--- config.mk ---
export PLATFORM = ihp-sg13g2
export DESIGN_NAME = mips_cpu_multdiv_ctrl_flat
export DESIGN_NICKNAME = d
export VERILOG_FILES = /design/src/rtl/mips_cpu_pkg.sv /design/src/rtl/mips_cpu_multdiv_ctrl_if.sv /design/src/rtl/mips_cpu_multdiv_step.sv /design/src/rtl/mips_cpu_multdiv_ctrl.sv /design/src/flat_wrapper.sv
export SDC_FILE = /design/constraint.sdc
export NUM_CORES = 1
export LEC_CHECK = 0
export ABC_AREA = 1
export BUFFER_PORTS_ARGS = -buffer_cell sg13g2_buf_1
export CAP_MARGIN = 40
export CELL_PAD_IN_SITES_DETAIL_PLACEMENT = 0
export CELL_PAD_IN_SITES_GLOBAL_PLACEMENT = 1
export CORE_UTILIZATION = 46
export CTS_BUF_LIST = sg13g2_buf_16
export CTS_CLUSTER_SIZE = 7
export DETAILED_ROUTE_END_ITERATION = 8
export PLACE_DENSITY_LB_ADDON = 0.1
export SYNTH_ARGS = -nofsm -noshare
export SYNTH_HDL_FRONTEND = slang
export SYNTH_SLANG_ARGS = --single-unit
--- constraint.sdc ---
create_clock -name clk -period 4.1 [get_ports clk]
set_input_delay 0.82 -clock clk [delete_from_list [all_inputs] [get_ports clk]]
set_output_delay 0.82 -clock clk [all_outputs]
set_load 0.02 [all_outputs]
--- src/rtl/mips_cpu_pkg.sv ---
// Shared types and constants for the multiply/divide unit.
package mips_cpu_pkg;

    localparam int unsigned XLEN     = 32;
    localparam int unsigned MD_ITER  = 32;
    localparam int unsigned MD_CNT_W = 6;

    typedef enum logic [1:0] {
        MULT  = 2'd0,
        MULTU = 2'd1,
        DIV   = 2'd2,
        DIVU  = 2'd3
    } md_op_t;

    typedef enum logic [2:0] {
        IDLE  = 3'd0,
        INIT  = 3'd1,
        ITER  = 3'd2,
        FIXUP = 3'd3,
        DONE  = 3'd4
    } md_state_t;

    // Magnitude of a word when treated as signed; passes the raw value otherwise.
    function automatic logic [XLEN-1:0] md_abs(input logic [XLEN-1:0] x, input logic is_signed);
        return (is_signed && x[XLEN-1]) ? XLEN'(-x) : x;
    endfunction

endpackage

--- src/rtl/mips_cpu_multdiv_ctrl_if.sv ---
// Request/result bundle between the pipeline and the multiply/divide unit.
interface mips_cpu_multdiv_ctrl_if;
    import mips_cpu_pkg::*;

    logic            start;
    md_op_t          op;
    logic [XLEN-1:0] a;
    logic [XLEN-1:0] b;
    logic            mthi;
    logic            mtlo;
    logic [XLEN-1:0] wdata;
    logic            busy;
    logic            done;
    logic [XLEN-1:0] hi;
    logic [XLEN-1:0] lo;

    modport master (
        output start, op, a, b, mthi, mtlo, wdata,
        input  busy, done, hi, lo
    );

    modport slave (
        input  start, op, a, b, mthi, mtlo, wdata,
        output busy, done, hi, lo
    );

endinterface

--- src/rtl/mips_cpu_multdiv_step.sv ---
// One radix-2 iteration: right shift-add multiply or left restoring shift-subtract divide.
module mips_cpu_multdiv_step
    import mips_cpu_pkg::*;
(
    input  logic [2*XLEN-1:0] acc,
    input  logic [XLEN-1:0]   opnd,
    input  logic              is_div,
    output logic [2*XLEN-1:0] acc_next,
    output logic              q_bit
);

    logic [XLEN:0]   sum;
    logic [XLEN+1:0] diff;

    always_comb begin
        acc_next = acc;
        q_bit    = 1'b0;
        sum      = '0;
        diff     = '0;
        if (is_div) begin
            // Remainder after the shift can be XLEN+1 bits wide; borrow lands in the top bit.
            diff = {1'b0, acc[2*XLEN-1:XLEN-1]} - {2'b00, opnd};
            if (!diff[XLEN+1]) begin
                acc_next = {diff[XLEN-1:0], acc[XLEN-2:0], 1'b0};
                q_bit    = 1'b1;
            end else begin
                acc_next = {acc[2*XLEN-2:0], 1'b0};
            end
        end else begin
            sum      = {1'b0, acc[2*XLEN-1:XLEN]} + (acc[0] ? {1'b0, opnd} : (XLEN+1)'(0));
            acc_next = {sum, acc[XLEN-1:1]};
        end
    end

endmodule

--- src/rtl/mips_cpu_multdiv_ctrl.sv ---
// Sequencer for MULT/MULTU/DIV/DIVU with sign fix-up and the architectural HI/LO registers.
module mips_cpu_multdiv_ctrl
    import mips_cpu_pkg::*;
(
    input  logic                    clk,
    input  logic                    rst_n,
    mips_cpu_multdiv_ctrl_if.slave  bus
);

    md_state_t             state, state_d;
    md_op_t                op_q;
    logic [2*XLEN-1:0]     acc;
    logic [XLEN-1:0]       opnd;
    logic [MD_CNT_W-1:0]   cnt;
    logic                  neg_q, neg_r, div0;
    logic [XLEN-1:0]       hi_q, lo_q;
    logic                  busy_q, done_q;
    logic                  busy_d, done_d;

    logic                  is_div, is_signed, div_zero;
    logic [2*XLEN-1:0]     step_acc;
    logic                  step_q;
    logic [2*XLEN-1:0]     prod_neg;

    assign is_div    = (op_q == DIV)  || (op_q == DIVU);
    assign is_signed = (op_q == MULT) || (op_q == DIV);
    assign div_zero  = is_div && (opnd == '0);
    assign prod_neg  = (2*XLEN)'(-acc);

    mips_cpu_multdiv_step u_step (
        .acc      (acc),
        .opnd     (opnd),
        .is_div   (is_div),
        .acc_next (step_acc),
        .q_bit    (step_q)
    );

    always_ff @(posedge clk or negedge rst_n) begin
        if (!rst_n) state <= IDLE;
        else        state <= state_d;
    end

    // Next state plus registered busy/done; busy drops in the DONE cycle.
    always_comb begin
        state_d = state;
        busy_d  = 1'b0;
        done_d  = 1'b0;
        case (state)
            IDLE:    if (bus.start) state_d = INIT;
            INIT:    state_d = div_zero ? FIXUP : ITER;
            ITER:    if (cnt == MD_CNT_W'(1)) state_d = FIXUP;
            FIXUP:   state_d = DONE;
            DONE:    state_d = IDLE;
            default: state_d = IDLE;
        endcase
        busy_d = (state_d == INIT) || (state_d == ITER) || (state_d == FIXUP);
        done_d = (state_d == DONE);
    end

    always_ff @(posedge clk or negedge rst_n) begin
        if (!rst_n) begin
            busy_q <= 1'b0;
            done_q <= 1'b0;
        end else begin
            busy_q <= busy_d;
            done_q <= done_d;
        end
    end

    // Operands ride in acc/opnd raw from IDLE; INIT turns them into magnitudes.
    always_ff @(posedge clk or negedge rst_n) begin
        if (!rst_n) begin
            op_q  <= MULT;
            acc   <= '0;
            opnd  <= '0;
            cnt   <= '0;
            neg_q <= 1'b0;
            neg_r <= 1'b0;
            div0  <= 1'b0;
            hi_q  <= '0;
            lo_q  <= '0;
        end else begin
            case (state)
                IDLE: begin
                    if (bus.mthi) hi_q <= bus.wdata;
                    if (bus.mtlo) lo_q <= bus.wdata;
                    if (bus.start) begin
                        op_q <= bus.op;
                        acc  <= {{XLEN{1'b0}}, bus.a};
                        opnd <= bus.b;
                    end
                end
                INIT: begin
                    neg_q <= is_signed && (acc[XLEN-1] ^ opnd[XLEN-1]);
                    neg_r <= is_signed && acc[XLEN-1];
                    div0  <= div_zero;
                    cnt   <= MD_CNT_W'(MD_ITER);
                    opnd  <= md_abs(opnd, is_signed);
                    if (div_zero) acc <= {acc[XLEN-1:0], {XLEN{1'b1}}};
                    else          acc <= {{XLEN{1'b0}}, md_abs(acc[XLEN-1:0], is_signed)};
                end
                ITER: begin
                    acc <= {step_acc[2*XLEN-1:1], step_acc[0] | step_q};
                    cnt <= cnt - MD_CNT_W'(1);
                end
                FIXUP: begin
                    if (div0) begin
                        hi_q <= acc[2*XLEN-1:XLEN];
                        lo_q <= acc[XLEN-1:0];
                    end else if (!is_div) begin
                        hi_q <= neg_q ? prod_neg[2*XLEN-1:XLEN] : acc[2*XLEN-1:XLEN];
                        lo_q <= neg_q ? prod_neg[XLEN-1:0]      : acc[XLEN-1:0];
                    end else begin
                        hi_q <= neg_r ? XLEN'(-acc[2*XLEN-1:XLEN]) : acc[2*XLEN-1:XLEN];
                        lo_q <= neg_q ? XLEN'(-acc[XLEN-1:0])      : acc[XLEN-1:0];
                    end
                end
                default: ;
            endcase
        end
    end

    assign bus.busy = busy_q;
    assign bus.done = done_q;
    assign bus.hi   = hi_q;
    assign bus.lo   = lo_q;

endmodule

--- src/flat_wrapper.sv ---
// flat-port wrapper written by rule: the top's interface ports become plain ports
module mips_cpu_multdiv_ctrl_flat import mips_cpu_pkg::*;
  (clk, rst_n, bus_start, bus_op, bus_a, bus_b, bus_mthi, bus_mtlo, bus_wdata, bus_busy, bus_done, bus_hi, bus_lo);
  mips_cpu_multdiv_ctrl_if bus_i ();
  input  logic clk;
  input  logic rst_n;
  input wire logic [$bits(bus_i.start)-1:0] bus_start;
  input wire logic [$bits(bus_i.op)-1:0] bus_op;
  input wire logic [$bits(bus_i.a)-1:0] bus_a;
  input wire logic [$bits(bus_i.b)-1:0] bus_b;
  input wire logic [$bits(bus_i.mthi)-1:0] bus_mthi;
  input wire logic [$bits(bus_i.mtlo)-1:0] bus_mtlo;
  input wire logic [$bits(bus_i.wdata)-1:0] bus_wdata;
  output wire logic [$bits(bus_i.busy)-1:0] bus_busy;
  output wire logic [$bits(bus_i.done)-1:0] bus_done;
  output wire logic [$bits(bus_i.hi)-1:0] bus_hi;
  output wire logic [$bits(bus_i.lo)-1:0] bus_lo;
  assign bus_i.start = bus_start;
  assign bus_i.op = bus_op;
  assign bus_i.a = bus_a;
  assign bus_i.b = bus_b;
  assign bus_i.mthi = bus_mthi;
  assign bus_i.mtlo = bus_mtlo;
  assign bus_i.wdata = bus_wdata;
  assign bus_busy = bus_i.busy;
  assign bus_done = bus_i.done;
  assign bus_hi = bus_i.hi;
  assign bus_lo = bus_i.lo;
  mips_cpu_multdiv_ctrl u_core (.clk(clk), .rst_n(rst_n), .bus(bus_i));
endmodule
==> metrics <==
status=finished, violations left; failing checks=fanout limit; remaining antenna violation count=0; number of global-route vias before repair=between 15000 and 20000; vias per cell=roughly 6.5; Hold Vio Cnt, Final=0; Metal2 wire length=37800 um; Die Width=between 200 and 300 um; H-tree Lvls=5; crit-path leading delay family=simple AND/OR/NAND/NOR gates; Worst-Skew Late Latency=0.30 ns; PwrDens=between 400 and 500 nW/um2; post-synthesis area per instance=between 10 and 15 um2; via count=roughly 16000; DRC Markers=0; leak pwr=between 1500 and 2000 nW; GRT Util Overall=0.125; IO Pins=169; Tapcell Cnt=0; antenna violations before repair=0; Distinct cells, synth=34; die footprint=75900 um2; Pwr Total=roughly 12 mW; most frequent cells in the layout=368 x buf_1, 338 x nand2_1, 243 x a21oi_1; nets@finish=about 2500; floorplan core area=roughly 57000 um2; CP Launch Type=flop; Max Cap Viol=0; leading area contributor after synthesis=dfrbpq_1; CP max-delay cell=dfrbpq_2; Cell Area, Synth=26600 um2; clock sinks=175; chip height=~280 um; drt initial violations=between 1000 and 1500; fill count=~3500; endpoints failing setup=0; grt ovf=0; Crit path largest cell delay=about 0.21 ns; hold_buf cts=0; post-synthesis compound-gate area fraction=0.243; post-route non-filler standard cell count=between 2000 and 2500; Hold/Removal Path Class=reg -> reg; Slew HR=0.847; WL Metal4=between 3000 and 4000 um; WS Path Type=reg -> reg; fin. max-slew vios=0; total CTS buffers=roughly 50; clock-pin transition on the worst setup and hold timing paths=about 0.020 ns; worst vdd ir=0.00766 V; WP data required=~4.3 ns; max-fanout violation count=1; multiplexer area fraction after synthesis=0.000682; worst clock skew=between 0.02 and 0.025 ns; DR pass1 iterations=5; area growth from synthesis to layout=12.9%; most used cell, CP=nand2_2; CTS tree=done; Critical Path End Type=flop; CTS Buffer Depth=3; slew at the pin closest to its max-slew limit=roughly 0.38 ns; Synth Register Bits=175; cells after synthesis=2190; Tmin final=3.80 ns; CP Buf/Inv Count=0; largest cells by area after synthesis=dfrbpq_1 32%, nand2_1 9.2%, a21oi_1 8.3%; RePlAce Congestion=~0.54; crit-path max FO=6; Metal3 WL=about 32000 um; Starting Density=0.466; Yosys top cell area share=0.322; CTS Root Cell=buf_16; Final HPWL DP=~60000 um; Highest Clock Rate=263 MHz; main combinational cell family by area after synthesis=simple AND/OR/NAND/NOR gates; xor/xnor share of the synthesized area=0.0458; layout cell share with drive strength beyond 1=0.0713; Syn Nets=about 2300; largest net degree at the start of global routing=17; period utilization=0.926; simple logic cell fraction of the synthesized area=0.275; first-pass GRT wire length=approximately 110000 um; DRT Wirelength=roughly 74000 um; WL per Instance=just over 30 um; top sig layer=Metal5; Post-Place Cells=~2300; register area share after synthesis=0.322; most common cell after layout, fill and taps aside=buf_1; Critical Path AT=approximately 4.0 ns; n_diodes=0; Core Rows=63; Yosys warnings=1; Port Buffers=roughly 170
[metrics by stage]
stage	cell area [um2]	hold slack, ns	TNS (ns)	util	setup slack, ns
global route	30000	0.312	-0.211	0.526	-0.0242
floorplan	26600	0.270	0	-	0.849
finish	30000	0.298	0	0.526	0.303
global placement	27300	0.280	0	0.478	0.220
CTS	29600	0.297	0	0.518	0.167
detailed placement	27300	0.289	0	0.478	0.173
[worst paths after layout]
check | start | end | slack, ns | cells past startpoint
max | u_core.acc[1] | u_core.bus.hi[24] | 0.30 | 39
min | u_core.bus.lo[0] | u_core.bus.lo[0] | 0.30 | 2
max reg2reg | u_core.acc[1] | u_core.bus.hi[24] | 0.30 | 39
min reg2reg | u_core.bus.lo[0] | u_core.bus.lo[0] | 0.30 | 2
max in group asynchronous | rst_n | u_core.opnd[5] | 2.16 | 5
min in group asynchronous | rst_n | u_core.bus.lo[25] | 0.90 | 1
[cells in the mapped netlist, drive strengths merged]
cell and number:
nand2 369, a21oi 252, o21ai 221, inv 208, buf 202, dfrbpq 175, nor2 160, nand3 148
xnor2 75, a21o 73, a22oi 71, nor2b 58, nand2b 54, nor3 47, a221oi 29, nor4 10
xor2 9, and3 8, nand4 8, nand3b 5, or2 4, and2 3, mux2 1
[layout make-up]
class                   instances  area, um2  share of cell area
multi-input cells            1605      15000               0.501
flip-flops and latches        175       8580               0.286
repair buffers                389       2940              0.0977
clock buffers                  49       2220              0.0740
inverters                     208       1180              0.0394
clock inverters                15       81.6             0.00272
[what timing repair did]
item / CTS / global route
gates resized for setup: 0 / 28
setup buffers: 0 / 38
setup endpoints to repair: 0 / 81
[registers in the layout, indices dropped and copies added, names as in the netlist]
| signal | cells |
|---|---|
| u_core.bus.done | 1 |
| u_core.div0 | 1 |
| u_core.bus.lo | 32 |
| u_core.acc | 64 |
| u_core.cnt | 6 |
| u_core.op_q | 2 |
| u_core.neg_q | 1 |
| u_core.state | 2 |
| u_core.bus.hi | 32 |
| u_core.bus.busy | 1 |
| u_core.neg_r | 1 |
| u_core.opnd | 32 |
[routing by layer]
metal / vias to the layer above / track usage
Metal5: - / 0
Metal4: 6 / 0.00152
Metal3: 464 / 0.198
Metal2: 7425 / 0.312
Metal1: 7922 / -
[cell families after synthesis]
kind of cell	count (synthesis)
simple gates	874
compound gates	646
buf+inv	410
flops	175
xor+xnor	84
mux	1
[tightest hold or removal path: stages, from the launching register on]
cell      delay (ns)
dfrbpq_1        0.17
nand2_1         0.04
o21ai_1         0.04
[report_power, final]
group	switching, mW	internal (mW)
Sequential	0.583	3.47
Combinational	3.77	2.00
Clock	0.717	1.74
Total	5.07	7.21
Power figures use the tool's default switching activity.
